--- config.mk ---
export PLATFORM = ihp-sg13g2
export DESIGN_NAME = serial_adder_sub_flat
export DESIGN_NICKNAME = d
export VERILOG_FILES = /design/src/rtl/serial_adder_sub_if.sv /design/src/rtl/serial_adder_sub.sv /design/src/flat_wrapper.sv
export SDC_FILE = /design/constraint.sdc
export NUM_CORES = 1
export LEC_CHECK = 0
export BUFFER_PORTS_ARGS = -buffer_cell sg13g2_buf_2
export CAP_MARGIN = 20
export CORE_ASPECT_RATIO = 1.25
export CORE_UTILIZATION = 55
export DETAILED_ROUTE_END_ITERATION = 10
export PLACE_DENSITY_LB_ADDON = 0.25
export SLEW_MARGIN = 20
export SYNTH_ARGS = -nofsm -noshare
export SYNTH_HDL_FRONTEND = slang
export SYNTH_SLANG_ARGS = --single-unit
export TNS_END_PERCENT = 30
--- constraint.sdc ---
create_clock -name clk -period 1.2 [get_ports clk]
set_input_delay 0.12 -clock clk [delete_from_list [all_inputs] [get_ports clk]]
set_output_delay 0.12 -clock clk [all_outputs]
set_load 0.02 [all_outputs]
--- src/rtl/serial_adder_sub_if.sv ---
// serial_adder_sub_if: start/busy/done handshake and operand/result bus of the serial adder
interface serial_adder_sub_if #(parameter int WIDTH = 8);
  logic start;
  logic cin;
  logic sub;
  logic [WIDTH-1:0] a;
  logic [WIDTH-1:0] b;
  logic busy;
  logic done;
  logic cout;
  logic ovf;
  logic [WIDTH-1:0] sum;
  modport master (output start, cin, sub, a, b, input busy, done, cout, ovf, sum);
  modport slave (input start, cin, sub, a, b, output busy, done, cout, ovf, sum);
endinterface

--- src/rtl/serial_adder_sub.sv ---
// serial_adder_sub: LSB-first multi-cycle add/subtract, BITS_PER_CYCLE full-adder cells per cycle
module serial_adder_sub #(
  parameter int WIDTH = 8,
  parameter int BITS_PER_CYCLE = 1
) (
  input logic clk,
  input logic rst,
  serial_adder_sub_if.slave bus
);
  localparam int K = BITS_PER_CYCLE;
  localparam int STEPS = WIDTH / K;
  localparam int CW = $clog2(STEPS + 1);
  localparam logic [1:0] IDLE = 2'd0;
  localparam logic [1:0] RUN = 2'd1;
  localparam logic [1:0] DONE = 2'd2;
  logic [1:0] state;
  logic [CW-1:0] cnt;
  logic [WIDTH-1:0] a_r, b_r, part, part_n;
  logic c_r, cy, c_msb, accept, last;
  logic [K-1:0] s;
  assign accept = bus.start && state != RUN;
  assign last = cnt == CW'(STEPS - 1);
  assign bus.busy = state == RUN;
  assign bus.done = state == DONE;
  // c_msb ends up as the carry into the top cell, which on the last step is bit WIDTH-1
  always_comb begin
    cy = c_r;
    c_msb = c_r;
    s = '0;
    for (int i = 0; i < K; i++) begin
      c_msb = cy;
      s[i] = a_r[i] ^ b_r[i] ^ cy;
      cy = (a_r[i] & b_r[i]) | (cy & (a_r[i] ^ b_r[i]));
    end
    part_n = WIDTH'({s, part} >> K);
  end
  always_ff @(posedge clk or posedge rst) begin
    if (rst) begin
      state <= IDLE;
      cnt <= '0;
      a_r <= '0;
      b_r <= '0;
      c_r <= 1'b0;
      part <= '0;
      bus.sum <= '0;
      bus.cout <= 1'b0;
      bus.ovf <= 1'b0;
    end else if (accept) begin
      state <= RUN;
      cnt <= '0;
      a_r <= bus.a;
      b_r <= bus.sub ? ~bus.b : bus.b;
      c_r <= bus.sub ^ bus.cin;
    end else if (state == RUN) begin
      a_r <= a_r >> K;
      b_r <= b_r >> K;
      c_r <= cy;
      part <= part_n;
      cnt <= cnt + 1'b1;
      if (last) begin
        state <= DONE;
        bus.sum <= part_n;
        bus.cout <= cy;
        bus.ovf <= c_msb ^ cy;
      end
    end else begin
      state <= IDLE;
    end
  end
endmodule
--- src/flat_wrapper.sv ---
// flat-port wrapper written by rule: the top's interface ports become plain ports
module serial_adder_sub_flat 
#(
  parameter int WIDTH = 8,
  parameter int BITS_PER_CYCLE = 1
)
  (clk, rst, bus_start, bus_cin, bus_sub, bus_a, bus_b, bus_busy, bus_done, bus_cout, bus_ovf, bus_sum);
  serial_adder_sub_if #(.WIDTH(WIDTH)) bus_i ();
  input logic clk;
  input logic rst;
  input wire logic [$bits(bus_i.start)-1:0] bus_start;
  input wire logic [$bits(bus_i.cin)-1:0] bus_cin;
  input wire logic [$bits(bus_i.sub)-1:0] bus_sub;
  input wire logic [$bits(bus_i.a)-1:0] bus_a;
  input wire logic [$bits(bus_i.b)-1:0] bus_b;
  output wire logic [$bits(bus_i.busy)-1:0] bus_busy;
  output wire logic [$bits(bus_i.done)-1:0] bus_done;
  output wire logic [$bits(bus_i.cout)-1:0] bus_cout;
  output wire logic [$bits(bus_i.ovf)-1:0] bus_ovf;
  output wire logic [$bits(bus_i.sum)-1:0] bus_sum;
  assign bus_i.start = bus_start;
  assign bus_i.cin = bus_cin;
  assign bus_i.sub = bus_sub;
  assign bus_i.a = bus_a;
  assign bus_i.b = bus_b;
  assign bus_busy = bus_i.busy;
  assign bus_done = bus_i.done;
  assign bus_cout = bus_i.cout;
  assign bus_ovf = bus_i.ovf;
  assign bus_sum = bus_i.sum;
  serial_adder_sub #(.WIDTH(WIDTH), .BITS_PER_CYCLE(BITS_PER_CYCLE)) u_core (.clk(clk), .rst(rst), .bus(bus_i));
endmodule
==> results.sh, run 1 <==
export IMPL_synthXorXnorAreaFrac_pct=5.18
export IMPL_cts_buffers=9
export IMPL_cts_tree="built"
export IMPL_drv_fanout=0
export IMPL_fin_crit_ns=1.08
export IMPL_ir_worst_vdd_uv=7340
export IMPL_drt_metal2_wl_um=2730
export IMPL_fmax_mhz=926
export IMPL_grt_max_degree=9
export IMPL_avgSynthCellArea_um2=20.8
export IMPL_syn_area_mm2=0.00336
export IMPL_synth_comb_area_leader="multiplexers"
export IMPL_clk_pin_slew_worst_paths_ns=0.04
export IMPL_relSlewSlack_pct=90.9
export IMPL_holdBufCountCts=0
export IMPL_core_area_mm2=0.00579
export IMPL_drt_initial_drc_count=79
export IMPL_synth_compound_area_share_pct=7.93
export IMPL_synth_nets=183
export IMPL_fin_tns_setup_ns=0
export IMPL_wl_metal4_um=112
export IMPL_avgRoutedWirePerCell_um=22.6
export IMPL_vias_per_cell=5.76
export IMPL_skew_ns=0.00247
export IMPL_clkLatencyLatePin_ns=0.22
export IMPL_setup_violations=0
export IMPL_final_hold_violation_count=0
export IMPL_critPathLaunchType="flop"
export IMPL_layout_nets=236
export IMPL_drtPass1Iterations=4
export IMPL_drt_total_wl_um=4810
export IMPL_rows=22
export IMPL_synth_warnings=1
export IMPL_synth_simple_area_share_pct=9.82
export IMPL_tap_cells=0
export IMPL_multiInputGateArea_mm2=0.00128
export IMPL_grt_first_pass_wirelength_um=8010
export IMPL_dp_hpwl_um=3770
export IMPL_drive_gt1_share_pct=23.0
export IMPL_cts_root_buffer="buf_4"
export IMPL_crit_fanout=8
export IMPL_worstMarginPinSlew_ns=0.229
export IMPL_hold_class="input port to flop"
export IMPL_finalMaxSlewViolations=0
export IMPL_gp_congestion=0.490
export IMPL_p_leak_nw=146
export IMPL_dieArea_mm2=0.0128
export IMPL_start_util_pct=58.1
export IMPL_antenna_found_initial=0
export IMPL_required_ns=1.08
export IMPL_ys_ff_latch=40
export IMPL_cap_violations=0
export IMPL_seq_area_frac_synth_pct=58.3
export IMPL_htreeDepth=3
export IMPL_rsz0062_at_grt="false"
export IMPL_pin_count=33
export IMPL_first_global_vias=1305
export IMPL_antenna_cells=0
export IMPL_critical_path_arrival_ns=0.96
export IMPL_synth_distinct_cells=22
export IMPL_grtUsageTotal_pct=5.77
export IMPL_final_seq_area_mm2=0.00196
export IMPL_criticalPathCategory="flop to output port"
export IMPL_drc=0
export IMPL_power_density_mw_per_mm2=1230
export IMPL_die_width_um=105
export IMPL_max_clock_path_buffers=2
export IMPL_synthMuxAreaShare_pct=15.1
export IMPL_clock_sinks=40
export IMPL_num_vias=1226
export IMPL_dr_wl_metal3_um=1970
export IMPL_end_kind="output port"
export IMPL_gr_total_overflow=0
export IMPL_drtAntennaViolNets=0
export IMPL_dieHeight_um=122
export IMPL_period_share_pct=90.0
export IMPL_outcome="completed"
export IMPL_syn_to_final_growth_pct=14.7
export IMPL_fillers=268
export IMPL_utilization_pct=66.6
export IMPL_portBuffers=32
export IMPL_syn_inst=162
## area by class of cell
cell class / count / share of cell area [%]
Multi-Input combinational cell: 109 / 33.3
Inverter: 3 / 0.565
Timing Repair Buffer: 52 / 11.9
Clock buffer: 9 / 3.39
Sequential cell: 40 / 50.8
## critical path: stages, from the launching register on
cell and delay [ns]:
dfrbpq_1 0.18, nand2b_2 0.15, inv_4 0.07, buf_2 0.10
buf_2 0.12, buf_2 0.12
## flip-flops by register name (all words and copies together) (netlist names)
| signal | cells |
|---|---|
| u_core.a_r | 8 |
| u_core.b_r | 8 |
| u_core.bus.cout | 1 |
| u_core.bus.ovf | 1 |
| u_core.bus.sum | 8 |
| u_core.c_msb | 1 |
| u_core.cnt | 4 |
| u_core.part | 7 |
| u_core.state | 2 |
## synth_stat cells
| library cell | count | area, µm² |
|---|---|---|
| buf_8 | 1 | 23.6 |
| a21oi_1 | 19 | 172 |
| xor2_1 | 2 | 29.0 |
| inv_2 | 1 | 7.26 |
| nor2_1 | 14 | 102 |
| nand2b_1 | 2 | 18.1 |
| and2_1 | 7 | 63.5 |
| nand3b_1 | 1 | 12.7 |
| buf_4 | 1 | 14.5 |
| nor3_2 | 1 | 16.3 |
| nand3_1 | 2 | 18.1 |
| buf_1 | 3 | 21.8 |
| dfrbpq_1 | 40 | 1960 |
| nor2b_1 | 1 | 9.07 |
| inv_1 | 2 | 10.9 |
| xnor2_1 | 10 | 145 |
| nor3_1 | 2 | 18.1 |
| buf_2 | 5 | 45.4 |
| o21ai_1 | 9 | 81.6 |
| nand2_1 | 10 | 72.6 |
| a21o_1 | 1 | 12.7 |
| mux2_1 | 28 | 508 |
## cell usage in the layout, fill, tap and decap left out, drive strengths merged, types with 3 or more instances in the layout
cell type and instances:
a21oi 19, dfrbpq 40, o21ai 9, nor2 14, nor3 3, mux2 28, and2 7, buf 61
nand2 10, inv 3, xnor2 10
## repair_timing
item | 4_1_cts | 5_1_grt
resized for setup | 0 | 2
endpoints found under the setup margin | 0 | 1
setup buffers | 0 | 0
## logic make-up after synthesis
kind of cell	Yosys count
DFF	40
AOI/OAI and AO/OA	29
and+or+nand+nor	40
xor gates and xnor gates	12
buffers and inverters	13
muxes	28
## worst paths after layout
check | end | from | cells after the start | slack (ns)
hold / removal | u_core.a_r[7] | bus_a[7] | 3 | 0.07
min in group asynchronous | u_core.a_r[6] | rst | 2 | 0.27
max in group asynchronous | u_core.cnt[1] | rst | 4 | 0.63
setup reg to reg | u_core.bus.sum[3] | u_core.cnt[0] | 4 | 0.20
hold reg to reg | u_core.a_r[2] | u_core.a_r[3] | 2 | 0.29
setup / recovery | bus_busy | u_core.state[1] | 5 | 0.12
## metal layers
layer | up-vias | part of all wire (%) | global-route usage (%)
Metal5 | - | 0 | 0
Metal4 | 0 | 2.3 | 0.253
Metal3 | 14 | 41 | 8.59
Metal2 | 527 | 57 | 14.9
Metal1 | 685 | - | -
## power breakdown
part | total [mW] | switching, mW | internal [mW]
registers | 2.89 | 0.242 | 2.65
clock network | 0.540 | 0.266 | 0.274
logic | 1.31 | 0.570 | 0.740
total | 4.74 | 1.08 | 3.66
## per-stage QoR
stage / setup WS (ns) / instance area (µm²) / hold WS, ns / instances / power (mW)
finish: 0.120 / 3860 / 0.0741 / 213 / 4.74
global route: 0.0184 / 3860 / 0.0658 / 213 / 5.02
CTS: 0.0130 / 3850 / 0.0697 / 213 / 4.78
detailed placement: 0.173 / 3720 / 0.281 / 204 / 4.24
global placement: 0.191 / 3720 / 0.271 / 204 / 4.18
floorplan: 0.176 / 3360 / 0.230 / 162 / 3.87
(Power assumes the default switching activity.)
==> inputs of run 2 (changes only) <==
==> constraint.sdc (replaced) <==
create_clock -name clk -period 1.3 [get_ports clk]
set_input_delay 0.13 -clock clk [delete_from_list [all_inputs] [get_ports clk]]
set_output_delay 0.13 -clock clk [all_outputs]
set_load 0.02 [all_outputs]
==> results.sh, run 2 (same netlist as run 1, synthesis figures left out) <==
export IMPL_tap_cells=0
export IMPL_hold_class="input port to flop"
export IMPL_pin_count=33
export IMPL_fmax_mhz=914
export IMPL_skew_ns=0.00395
export IMPL_criticalPathCategory="flop to output port"
export IMPL_layout_commonest_cell="dfrbpq_1"
export IMPL_clkLatencyLatePin_ns=0.22
export IMPL_rr_endpoint="u_core.b_r[0]"
export IMPL_worstMarginPinSlew_ns=0.243
export IMPL_dp_hpwl_um=4030
export IMPL_placed_cell_area_mm2=0.00369
export IMPL_syn_to_final_growth_pct=13.5
export IMPL_r2r_slack_ns=0.25
export IMPL_max_clock_path_buffers=2
export IMPL_cts_root_buffer="buf_4"
export IMPL_ir_worst_vdd_uv=4630
export IMPL_power_mw=4.39
export IMPL_dieArea_mm2=0.0128
export IMPL_antenna_found_initial=0
export IMPL_rows=22
export IMPL_r2r_start="u_core.state[1]"
export IMPL_post_cts_setup_buffer_count=0
export IMPL_die_width_um=105
export IMPL_drc=0
export IMPL_setup_violations=0
export IMPL_drt_total_wl_um=5200
export IMPL_vias_per_cell=6.00
export IMPL_timing_hold_ws_ns=0.0945
export IMPL_layout_nets=234
export IMPL_cts_tree="built"
export IMPL_top_regs="u_core.a_r x8, u_core.b_r x8, u_core.bus.sum x8"
export IMPL_fin_crit_ns=1.09
export IMPL_gr_total_overflow=0
export IMPL_relSlewSlack_pct=90.3
export IMPL_hold_end="u_core.a_r[7]"
export IMPL_end_kind="output port"
export IMPL_cts_resized=0
export IMPL_crit_fanout=8
export IMPL_required_ns=1.17
export IMPL_portBuffers=32
export IMPL_drtPass1Iterations=4
export IMPL_rsz0062_at_grt="false"
export IMPL_num_vias=1266
export IMPL_grtUsageTotal_pct=5.91
export IMPL_cap_violations=0
export IMPL_mostFrequentLayoutCells="40 x dfrbpq_1, 36 x buf_2, 28 x mux2_1, 19 x a21oi_1"
export IMPL_cts_buffers=9
export IMPL_avgRoutedWirePerCell_um=24.7
export IMPL_drtAntennaViolNets=0
export IMPL_drt_initial_drc_count=51
export IMPL_first_global_vias=1344
export IMPL_drive_gt1_share_pct=22.3
export IMPL_drv_fanout=0
export IMPL_design_area_mm2=0.00382
export IMPL_hp_start="bus_a[7]"
export IMPL_final_hold_violation_count=0
export IMPL_holdBufCountCts=0
export IMPL_antenna_cells=0
export IMPL_finalMaxSlewViolations=0
export IMPL_htreeDepth=3
export IMPL_critical_path_arrival_ns=0.96
export IMPL_hold_depth=3
export IMPL_power_density_mw_per_mm2=1150
export IMPL_critPathLaunchType="flop"
export IMPL_critPathLaunch="u_core.state[1]"
export IMPL_start_util_pct=58.1
export IMPL_fin_tns_setup_ns=0
export IMPL_r2r_cells=4
export IMPL_utilization_pct=65.9
export IMPL_dieHeight_um=122
export IMPL_clk_pin_slew_worst_paths_ns=0.04
export IMPL_core_area_mm2=0.00579
export IMPL_outcome="completed"
export IMPL_clock_sinks=40
export IMPL_gp_congestion=0.488
export IMPL_grt_max_degree=9
export IMPL_grt_first_pass_wirelength_um=8300
export IMPL_p_leak_nw=144
export IMPL_period_share_pct=84.1
==> run 2: cell type report <==
cell class | instances | area (µm²)
fill | 286 | 1970
multi-input combinational | 109 | 1280
timing repair buffer | 50 | 428
inverter | 3 | 18.1
sequential | 40 | 1960
clock buffer | 9 | 131
==> run 2: how the worst max path moves through the flow <==
stage                              to  slack (ns)
floorplan               u_core.a_r[0]        0.27
global placement    u_core.bus.sum[0]        0.29
detailed placement      u_core.b_r[0]        0.24
CTS                          bus_busy        0.20
global route                 bus_busy        0.12
finish                       bus_busy        0.21
==> run 2: where the power goes <==
part / total (mW) / internal (mW) / switching [mW]
clock network: 0.505 / 0.253 / 0.251
registers: 2.67 / 2.44 / 0.231
logic: 1.21 / 0.657 / 0.552
==> run 2: stage by stage <==
| stage | setup WS [ns] | instances |
|---|---|---|
| floorplan | 0.266 | 162 |
| global placement | 0.291 | 202 |
| detailed placement | 0.237 | 202 |
| CTS | 0.202 | 211 |
| global route | 0.117 | 211 |
| finish | 0.206 | 211 |
==> run 2: critical path, cell delays in order, from the launching register on <==
cell	delay [ns]
dfrbpq_1	0.18
nand2b_1	0.14
inv_2	0.11
buf_1	0.18
buf_2	0.14
==> run 2: layer usage <==
layer | global-route usage [%] | wire, µm | part of all wire (%) | vias up
Metal4 | 0 | 74 | 1.4 | 4
Metal3 | 8.85 | 2150 | 41 | 23
Metal2 | 15.5 | 2970 | 57 | 560
Metal5 | 0 | 9 | 0.17 | -
Metal1 | - | - | - | 679
==> inputs of run 3 (changes only) <==
--- a/config.mk
+++ b/config.mk
@@ -8,7 +8,7 @@
 export BUFFER_PORTS_ARGS = -buffer_cell sg13g2_buf_2
 export CAP_MARGIN = 20
 export CORE_ASPECT_RATIO = 1.25
-export CORE_UTILIZATION = 55
+export CORE_UTILIZATION = 50
 export DETAILED_ROUTE_END_ITERATION = 10
 export PLACE_DENSITY_LB_ADDON = 0.25
 export SLEW_MARGIN = 20
==> constraint.sdc (replaced) <==
create_clock -name clk -period 1 [get_ports clk]
set_input_delay 0.1 -clock clk [delete_from_list [all_inputs] [get_ports clk]]
set_output_delay 0.1 -clock clk [all_outputs]
set_load 0.02 [all_outputs]
==> results.sh, run 3 (same netlist as run 1, synthesis figures left out) <==
export IMPL_dieArea_mm2=0.0137
export IMPL_criticalPathCategory="flop to flop"
export IMPL_avgRoutedWirePerCell_um=23.6
export IMPL_power_mw=5.91
export IMPL_required_ns=1.10
export IMPL_relSlewSlack_pct=91.3
export IMPL_utilization_pct=62.5
export IMPL_worst_slack_ns=0.0494
export IMPL_skew_ns=0.00633
export IMPL_grtUsageTotal_pct=5.67
export IMPL_rows=23
export IMPL_clkLatencyLatePin_ns=0.22
export IMPL_drc=0
export IMPL_grt_max_degree=9
export IMPL_final_hold_violation_count=0
export IMPL_design_area_mm2=0.00397
export IMPL_layout_commonest_cell="buf_2"
export IMPL_tap_cells=0
export IMPL_fmax_mhz=1050
export IMPL_fillers=336
export IMPL_antenna_cells=0
export IMPL_syn_to_final_growth_pct=18.0
export IMPL_hold_class="input port to flop"
export IMPL_htreeDepth=3
export IMPL_pre_cts_ws_ns=0.0478
export IMPL_mostFrequentLayoutCells="42 x buf_2, 40 x dfrbpq_1, 28 x mux2_1, 19 x a21oi_1, 16 x buf_1"
export IMPL_pin_count=33
export IMPL_setup_violations=0
export IMPL_end_kind="flop"
export IMPL_drive_gt1_share_pct=26.1
export IMPL_grt_first_pass_wirelength_um=8570
export IMPL_power_density_mw_per_mm2=1490
export IMPL_cts_root_buffer="buf_4"
export IMPL_critical_path_arrival_ns=1.05
export IMPL_cts_buffers=9
export IMPL_placed_cells=206
export IMPL_crit_fanout=7
export IMPL_max_clock_path_buffers=2
export IMPL_dp_hpwl_um=4040
export IMPL_p_leak_nw=171
export IMPL_core_area_mm2=0.00634
export IMPL_timing_hold_ws_ns=0.0538
export IMPL_drtAntennaViolNets=0
export IMPL_vias_per_cell=5.93
export IMPL_period_share_pct=95.1
export IMPL_dieHeight_um=127
export IMPL_num_vias=1316
export IMPL_clk_pin_slew_worst_paths_ns=0.04
export IMPL_worstMarginPinSlew_ns=0.218
export IMPL_portBuffers=32
export IMPL_drtPass1Iterations=6
export IMPL_fin_tns_setup_ns=0
export IMPL_top_regs="u_core.a_r x8, u_core.b_r x8, u_core.bus.sum x8"
export IMPL_cts_tree="built"
export IMPL_drv_fanout=0
export IMPL_gp_congestion=0.473
export IMPL_drt_initial_drc_count=55
export IMPL_cap_violations=0
export IMPL_layout_nets=245
export IMPL_placed_cell_area_mm2=0.00377
export IMPL_die_width_um=108
export IMPL_gr_total_overflow=0
export IMPL_start_util_pct=53.0
export IMPL_fin_crit_ns=0.951
export IMPL_first_global_vias=1379
export IMPL_antenna_found_initial=0
export IMPL_finalMaxSlewViolations=0
export IMPL_holdBufCountCts=0
export IMPL_ir_worst_vdd_uv=11300
export IMPL_fin_cells=222
export IMPL_clock_sinks=40
export IMPL_outcome="completed"
export IMPL_critPathLaunchType="flop"
export IMPL_drt_total_wl_um=5240
-- run 3: cell count changes in the layout (fill, tap and decap cells not counted) --
cell | previous run | this run
buf_8 | 0 | 3
buf_1 | 14 | 16
nand2b_2 | 0 | 1
inv_4 | 0 | 1
buf_2 | 36 | 42
nand2b_1 | 2 | 1
inv_1 | 2 | 1
-- run 3: worst max-delay path: stages (launching register included) --
cell and delay [ns]:
dfrbpq_1 0.22, nand3_1 0.14, nor3_2 0.12, buf_2 0.17, mux2_1 0.18
-- run 3: routing by layer --
metal	wire [µm]	GRT usage (%)	vias up
Metal2	2990	15.8	591
Metal1	-	-	702
Metal4	127	0	2
Metal5	7	0	-
Metal3	2110	8.07	21
-- run 3: power breakdown --
group | switching [mW] | internal, mW
combinational | 0.768 | 1.03
clock | 0.330 | 0.329
sequential | 0.279 | 3.17
-- run 3: final cells by class --
type / instances / area [µm²] / area share, %
Multi-Input combinational cell: 109 / 1280 / 32.4
Inverter: 3 / 23.6 / 0.595
Sequential cell: 40 / 1960 / 49.4
Timing Repair Buffer: 61 / 568 / 14.3
Clock buffer: 9 / 131 / 3.29
-- run 3: worst paths after layout --
path	cells after the start	to	slack (ns)	startpoint
hold reg to reg	2	u_core.a_r[2]	0.29	u_core.a_r[3]
setup / recovery	4	u_core.bus.sum[0]	0.05	u_core.cnt[1]
setup reg to reg	4	u_core.bus.sum[0]	0.05	u_core.cnt[1]
max in group asynchronous	4	u_core.state[1]	0.55	rst
min in group asynchronous	2	u_core.a_r[7]	0.16	rst
hold / removal	3	u_core.a_r[7]	0.05	bus_a[7]
-- run 3: timing repair --
item / 4_1_cts / 5_1_grt
resized for setup: 1 / 4
setup endpoints to repair: 1 / 22
setup buffers: 7 / 1
